**config.mk**
```make
export PLATFORM = ihp-sg13g2
export DESIGN_NAME = msdap_input_loader
export DESIGN_NICKNAME = d
export VERILOG_FILES = /design/src/rtl/msdap_input_loader.sv
export SDC_FILE = /design/constraint.sdc
export NUM_CORES = 1
export LEC_CHECK = 0
export CORE_MARGIN = 17
export CORE_UTILIZATION = 55
export DETAILED_ROUTE_END_ITERATION = 8
export DONT_BUFFER_PORTS = 1
export HOLD_SLACK_MARGIN = 0.06
export PLACE_DENSITY = 0.74
export RECOVER_POWER = 25
export SKIP_LAST_GASP = 1
export SLEW_MARGIN = 30
export SYNTH_ARGS = -nofsm -noshare
export SYNTH_HDL_FRONTEND = slang
export SYNTH_SLANG_ARGS = --single-unit
export TNS_END_PERCENT = 50
```
**constraint.sdc**
```tcl
create_clock -name clk -period 2.5 [get_ports clk]
set_input_delay 0.25 -clock clk [delete_from_list [all_inputs] [get_ports clk]]
set_output_delay 0.25 -clock clk [all_outputs]
set_load 0.02 [all_outputs]
```
**src/rtl/msdap_input_loader.sv**
```systemverilog
// msdap_input_loader: deserializes L/R serial streams into Rj, coefficient and circular data memories,
// tracking the data write pointer and the all-zero sleep condition.
module msdap_input_loader #(
  parameter int RJ_WORDS    = 16,
  parameter int COEFF_WORDS = 512,
  parameter int ZERO_LIMIT  = 800
) (
  input  logic        clk,
  input  logic        rst_n,
  input  logic        bit_en_i,
  input  logic        frame_i,
  input  logic        in_l_i,
  input  logic        in_r_i,
  input  logic        soft_clear_i,
  output logic        rj_wr_en_o,
  output logic [3:0]  rj_addr_o,
  output logic        coeff_wr_en_o,
  output logic [8:0]  coeff_addr_o,
  output logic        data_wr_en_o,
  output logic [7:0]  data_addr_o,
  output logic [15:0] word_l_o,
  output logic [15:0] word_r_o,
  output logic        mem_clear_o,
  output logic        sample_valid_o,
  output logic        sleep_o,
  output logic [1:0]  state_o
);
  typedef enum logic [1:0] {LOAD_RJ = 2'd0, LOAD_COEFF = 2'd1, RUN = 2'd2} state_t;
  localparam int ZW = $clog2(ZERO_LIMIT + 1);
  state_t        state_q;
  logic [15:0]   sh_l_q, sh_r_q;
  logic [3:0]    bit_cnt_q;
  logic [8:0]    word_cnt_q;
  logic [ZW-1:0] zero_cnt_q, zero_cnt_d;
  logic [15:0]   full_l, full_r;
  logic          done, at_limit;
  assign full_l  = {sh_l_q[14:0], in_l_i};
  assign full_r  = {sh_r_q[14:0], in_r_i};
  // bit_cnt_q==0 means no word in progress; the 16th bit wraps it back to 0
  assign done    = bit_en_i && !frame_i && bit_cnt_q == 4'd15 && !soft_clear_i;
  assign state_o = state_q;
  always_comb begin
    zero_cnt_d = (|full_l || |full_r) ? '0 :
                 (zero_cnt_q == ZW'(ZERO_LIMIT)) ? zero_cnt_q : zero_cnt_q + 1'b1;
    at_limit   = zero_cnt_d == ZW'(ZERO_LIMIT);
  end
  always_ff @(posedge clk or negedge rst_n) begin
    if (!rst_n) begin
      state_q        <= LOAD_RJ;
      sh_l_q         <= '0;
      sh_r_q         <= '0;
      bit_cnt_q      <= '0;
      word_cnt_q     <= '0;
      zero_cnt_q     <= '0;
      rj_wr_en_o     <= 1'b0;
      rj_addr_o      <= '0;
      coeff_wr_en_o  <= 1'b0;
      coeff_addr_o   <= '0;
      data_wr_en_o   <= 1'b0;
      data_addr_o    <= '0;
      word_l_o       <= '0;
      word_r_o       <= '0;
      mem_clear_o    <= 1'b0;
      sample_valid_o <= 1'b0;
      sleep_o        <= 1'b0;
    end else begin
      rj_wr_en_o     <= 1'b0;
      coeff_wr_en_o  <= 1'b0;
      data_wr_en_o   <= 1'b0;
      sample_valid_o <= 1'b0;
      mem_clear_o    <= soft_clear_i;
      if (data_wr_en_o) data_addr_o <= data_addr_o + 8'd1;
      if (soft_clear_i) begin
        sh_l_q      <= '0;
        sh_r_q      <= '0;
        bit_cnt_q   <= '0;
        data_addr_o <= '0;
        zero_cnt_q  <= '0;
        sleep_o     <= 1'b0;
      end else if (bit_en_i && frame_i) begin
        sh_l_q    <= {15'b0, in_l_i};
        sh_r_q    <= {15'b0, in_r_i};
        bit_cnt_q <= 4'd1;
      end else if (bit_en_i && bit_cnt_q != 4'd0) begin
        sh_l_q    <= full_l;
        sh_r_q    <= full_r;
        bit_cnt_q <= bit_cnt_q + 4'd1;
      end
      if (done) begin
        word_l_o <= full_l;
        word_r_o <= full_r;
        if (state_q == LOAD_RJ) begin
          rj_wr_en_o <= 1'b1;
          rj_addr_o  <= word_cnt_q[3:0];
          word_cnt_q <= (word_cnt_q == 9'(RJ_WORDS - 1)) ? '0 : word_cnt_q + 9'd1;
          if (word_cnt_q == 9'(RJ_WORDS - 1)) state_q <= LOAD_COEFF;
        end else if (state_q == LOAD_COEFF) begin
          coeff_wr_en_o <= 1'b1;
          coeff_addr_o  <= word_cnt_q;
          word_cnt_q    <= (word_cnt_q == 9'(COEFF_WORDS - 1)) ? '0 : word_cnt_q + 9'd1;
          if (word_cnt_q == 9'(COEFF_WORDS - 1)) begin
            state_q     <= RUN;
            data_addr_o <= '0;
          end
        end else begin
          data_wr_en_o   <= 1'b1;
          zero_cnt_q     <= zero_cnt_d;
          sleep_o        <= at_limit;
          sample_valid_o <= !at_limit;
        end
      end
    end
  end
endmodule

```
[Word level (Yosys, flattened, before mapping)]
Index checks and enable logic that the tools add are counted.
Word-level totals
  register bits after elaboration: 114
  latch bits: 0
  bits in writable memories: 0
  bits in read-only memories: 0
  input bits: 7
  output and inout port bits: 61
  word-level logic and storage cells: 93
  memories kept: 0
Operators by class
  add/subtract/negate cells: 4
  multiply operators: 0
  divide/modulo/power cells: 0
  magnitude comparators: 0
  equal/unequal tests: 7
  shift operators: 0
  multiplexer cells: 44
  bitwise logic cells: 1
  reduce and logical (&&, ||, !) cells: 20
Operators with widths (count)
  2-to-1 mux 15 bit: 6
  2-to-1 mux 10 bit: 6
  2-to-1 mux 8 bit: 6
  2-to-1 mux 9 bit: 4
  OR reduction 16 bit: 2
  == test 10 bit (second input constant): 2
  2-to-1 mux 1 bit: 15
  2-to-1 mux 4 bit: 3
  adder 10 x 1 -> 10 bit (second input constant): 1
  adder 9 x 1 -> 9 bit (second input constant): 1
  == test 9 x 4 -> 1 bit (second input constant): 1
  == test 9 bit (second input constant): 1
  adder 8 x 1 -> 8 bit (second input constant): 1
  2-to-1 mux 2 bit: 4
  logical AND 1 bit: 5
  adder 4 x 1 -> 4 bit (second input constant): 1
  == test 4 bit (second input constant): 1
  AND reduction 2 bit: 2
  AND reduction 4 bit: 1
  nonzero test 2 bit: 2
  nonzero test 4 bit: 1
  zero test 1 bit: 3
  AND reduction 3 bit: 1
  nonzero test 3 bit: 1
  5 further kinds: 5

[Logic depth before layout (Yosys ltp)]
  word-level depth: 8
  depth in mapped cells: 8
  mapped depth without buffers: 5

[Least setup slack after synthesis]
No wires, ideal clock.
  path kind: register -> register
  start: register bit_cnt_q[0]
  end: register zero_cnt_q[5]
  library setup time: 0.123 ns
  arrival time: 1.164 ns
  data required time: 2.377 ns
  setup slack: 1.213 ns
  cell stages (with the launch flop): 8
  buffers on the path: 2
  period minus slack after synthesis: 1.287 ns
  path through: dfrbpq_1 -> and3_2 -> nand4_1 -> buf_4 -> nor4_2 -> buf_8 -> a21oi_1 -> a21oi_1
Between the ends
  longest elaborated chain between the ends: 4
Ends and longest elaborated chain
  from (decl): RTL line 32  | logic [3:0] bit_cnt_q;
  from (signal assigned): RTL line 87  | bit_cnt_q <= bit_cnt_q + 4'd1;
  == test 4 bit: RTL line 40  | assign done = bit_en_i && !frame_i && bit_cnt_q == 4'd15 && !soft_clear_i;
  logical AND 1 bit (2 in series): RTL line 40
  2-to-1 mux 10 bit: RTL line 89  | if (done) begin
  to (signal assigned): RTL line 107  | zero_cnt_q <= zero_cnt_d;
  to (decl): RTL line 34  | logic [ZW-1:0] zero_cnt_q, zero_cnt_d;
Every way passes these cells.
A chain may end at the register's enable or synchronous reset.

[Final worst setup path]
  start: input port soft_clear_i
  end: register zero_cnt_q[6]
Between the ends
  longest elaborated chain between the ends: 4
  elaborated cells on any way between the ends: 6
  those cells by class: 4 x mux; 2 x reduce/logical
Ends and longest elaborated chain
  from (decl): RTL line 14  | input logic soft_clear_i,
  2-to-1 mux 10 bit: RTL line 73  | if (soft_clear_i) begin
  2-to-1 mux 10 bit: RTL line 97  | end else if (state_q == LOAD_COEFF) begin
  2-to-1 mux 10 bit: RTL line 92  | if (state_q == LOAD_RJ) begin
  2-to-1 mux 10 bit *: RTL line 89
Every way passes the cells marked *; elsewhere a longest branch is shown, timed or not.

==> impl_metrics.ini <==
[setup_path]
slowest_stage = dlygate4sd3_1
reg2reg_depth = 7
crit_end = zero_cnt_q[6]$_DFF_PN0_
end_kind = flop
reg2reg_from = bit_cnt_q[0]$_DFFE_PN0P_
cp-start-kind = input port
crit_top_cell = buf_1
worstPathRequired_ns = 2.79
r2r_slack_ns = 0.72
cp_cell_sequence = dlygate4sd3_1 -> buf_1 -> inv_2 -> nand4_1 -> nor4_2 -> buf_1 -> buf_1 -> a21oi_1 -> o21ai_1
critPathArrivalTime_ns = 2.11
r2r_end = zero_cnt_q[6]$_DFF_PN0_
startpoint = soft_clear_i
slowest_delay_ns = 0.40
critPathKind = input port to flop
crit_fanout = 8

[yosys]
synthCells = 404
syn_area_um2 = 8730
yosysWarnings = 1
yosysSeqAreaShare = 0.639
synth_cell_types = 29
ys_ff_latch = 114
postSynthAreaPerCell_um2 = 21.6
synthesis.nets = 411

[drt]
drt_first_pass_iters = 4
wl_um = 14200
vias_per_cell = 6.69
drc = 0
via_count = 3199
antenna_left = 0
avgRoutedWirePerCell_um = 29.7
drt_iter0_drc = 217

[clock_tree]
clk_latency_ns = 0.43
cts.sink_count = 114
cts_tree = done
root_buffer = buf_4
post_cts_resized = 0
htreeDepth = 5
ctsLongestPathBuffers = 3
cts_buffers = 49
clk_pin_slew_ns = 0.04

[status]
violations = capacitance limit, fanout limit
status = finished, violations left

[die]
die_w_um = 160
start_util = 0.576
ios = 68
num_rows = 32
dieArea_um2 = 25600
die_h_um = 160
nWellTaps = 0
core_area_um2 = 15200

[sta]
fin_skew_ns = 0.00844
min_period_ns = 1.82
maxSlewViolCount = 0
fanout_violations = 2
relSlewSlack = 0.387
finalCritPeriodShare = 0.726
rsz0062_at_grt = false
finalHoldViolCount = 0
worst_slew_pin_slew_ns = 1.54
whs_ns = 0.0806
setup_violations = 0
fmax_mhz = 551
finalSetupTns_ns = 0
fin_ws_ns = 0.684

[pwr]
total_power_mw = 4.06
p_per_area_nw_per_um2 = 415
vdd_ir_drop_max_uv = 4820
leakage_nw = 395

[grt]
grt_antenna_before_repair = 0
grt_start_max_net_pins = 115
grt-ovfl-total = 0
grt_pass1_vias = 3342
grt_use_total = 0.0783
grt_pass1_wl_um = 23200

[cells_and_area]
fin_util = 0.646
nNetsFinal = 473
diodes = 0
layout-drive-gt1-share = 0.119
fin_area_um2 = 9790
final_cells = 478
syn_to_final_growth_pct = 12.0

[place]
hpwlAfterDp_um = 9250
place_area_um2 = 8720
gp_congestion = 0.487
io_buffers = 0
post-place-cells = 406
preCtsSetupSlack_ns = 0.787

[min_path]
hold_path_class = input port to flop
hold_start = bit_en_i
holdPathStages = 3

[flow_run]
drv_cap = 1
-- sequential cells by signal, summed over array words and instances (netlist names) --
register        flops
data_addr_o         8
mem_clear_o         1
data_wr_en_o        1
coeff_addr_o        9
rj_addr_o           4
coeff_wr_en_o       1
sh_r_q             15
rj_wr_en_o          1
zero_cnt_q         10
word_l_o           16
word_cnt_q          9
sleep_o             1
word_r_o           16
bit_cnt_q           4
sample_valid_o      1
state_o             2
sh_l_q             15
-- metal layers --
| metal | vias to the layer above | routed length (µm) | GRT usage |
|---|---|---|---|
| Metal1 | 1638 | - | - |
| Metal2 | 1503 | 7600 | 0.203 |
| Metal3 | 56 | 6320 | 0.120 |
| Metal5 | - | 19 | 0 |
| Metal4 | 2 | 281 | 0 |
-- repair_timing --
action / in CTS / in global routing
hold endpoints to repair: 132 / 114
setup buffers: 0 / 0
hold buffers: 7 / 1
-- cell usage in the layout, fill, tap and decap left out, drive strengths merged, types with 9 or more instances in the layout --
master  instances
a21oi          14
nor2b          14
o21ai          17
dfrbpq        114
nand2          22
buf            69
nand4           9
nor2           19
nor4           11
mux2           47
a22oi          32
xor2           11
inv            50
-- cells by family (layout without fill, tap and decap cells) --
kind of cell | count (synthesis) | in the layout | synth area share
flip-flops | 114 | 114 | 0.639
AND/OR/NAND/NOR | 109 | 109 | 0.120
AO/OA/AOI/OAI | 63 | 63 | 0.0720
buffers and inverters | 52 | 126 | 0.0391
multiplexers | 47 | 47 | 0.0976
XOR/XNOR | 19 | 19 | 0.0316
-- cell usage after synthesis --
master,instances,area share
buf_8,1,0.0027
nand2_1,22,0.018
and4_1,8,0.013
xnor2_1,8,0.013
nor3_1,3,0.0031
nor2b_1,13,0.014
o21ai_1,17,0.018
a21oi_1,14,0.015
nor4_2,1,0.0025
inv_2,1,0.00083
nand3_1,5,0.0052
a22oi_1,32,0.040
nor4_1,10,0.012
nand4_1,9,0.011
dfrbpq_1,114,0.64
nand2b_1,8,0.0083
or4_1,1,0.0017
nor2_1,19,0.016
and3_2,1,0.0015
nor3_2,3,0.0056
mux2_1,47,0.098
buf_4,1,0.0017
buf_2,2,0.0021
buf_1,12,0.010
nor2b_2,1,0.0015
xor2_1,11,0.018
inv_1,35,0.022
and2_1,2,0.0021
and3_1,3,0.0044
-- where the power goes --
part | total (mW) | switching [mW] | internal (mW)
clock | 1.53 | 0.561 | 0.965
sequential | 2.48 | 0.00453 | 2.47
combinational | 0.0592 | 0.0447 | 0.0145
total | 4.06 | 0.610 | 3.45
-- cell type report --
| type | count | area (µm²) |
|---|---|---|
| multi-input combinational | 238 | 2810 |
| sequential | 114 | 5580 |
| inverter | 36 | 198 |
| timing repair buffer | 27 | 261 |
| clock inverter | 14 | 76.2 |
| clock buffer | 49 | 856 |
| fill | 707 | 5370 |
-- worst max-delay path, delay by kind of cell --
family          cells  cell delay (ns)
buf+inv             5             1.04
simple gates        2             0.61
compound gates      2             0.21
-- worst min-delay path by stage --
stage,endpoint,slack (ns)
5_1_grt,sh_r_q[0]$_DFFE_PN0P_,0.06
4_1_cts,word_cnt_q[1]$_DFFE_PN0P_,-0.04
2_1_floorplan,word_cnt_q[7]$_DFFE_PN0P_,0.27
3_5_place_dp,mem_clear_o$_DFF_PN0_,0.29
3_3_place_gp,word_cnt_q[7]$_DFFE_PN0P_,0.29
6_report,sh_r_q[0]$_DFFE_PN0P_,0.08
Power figures use the tool's default switching activity.
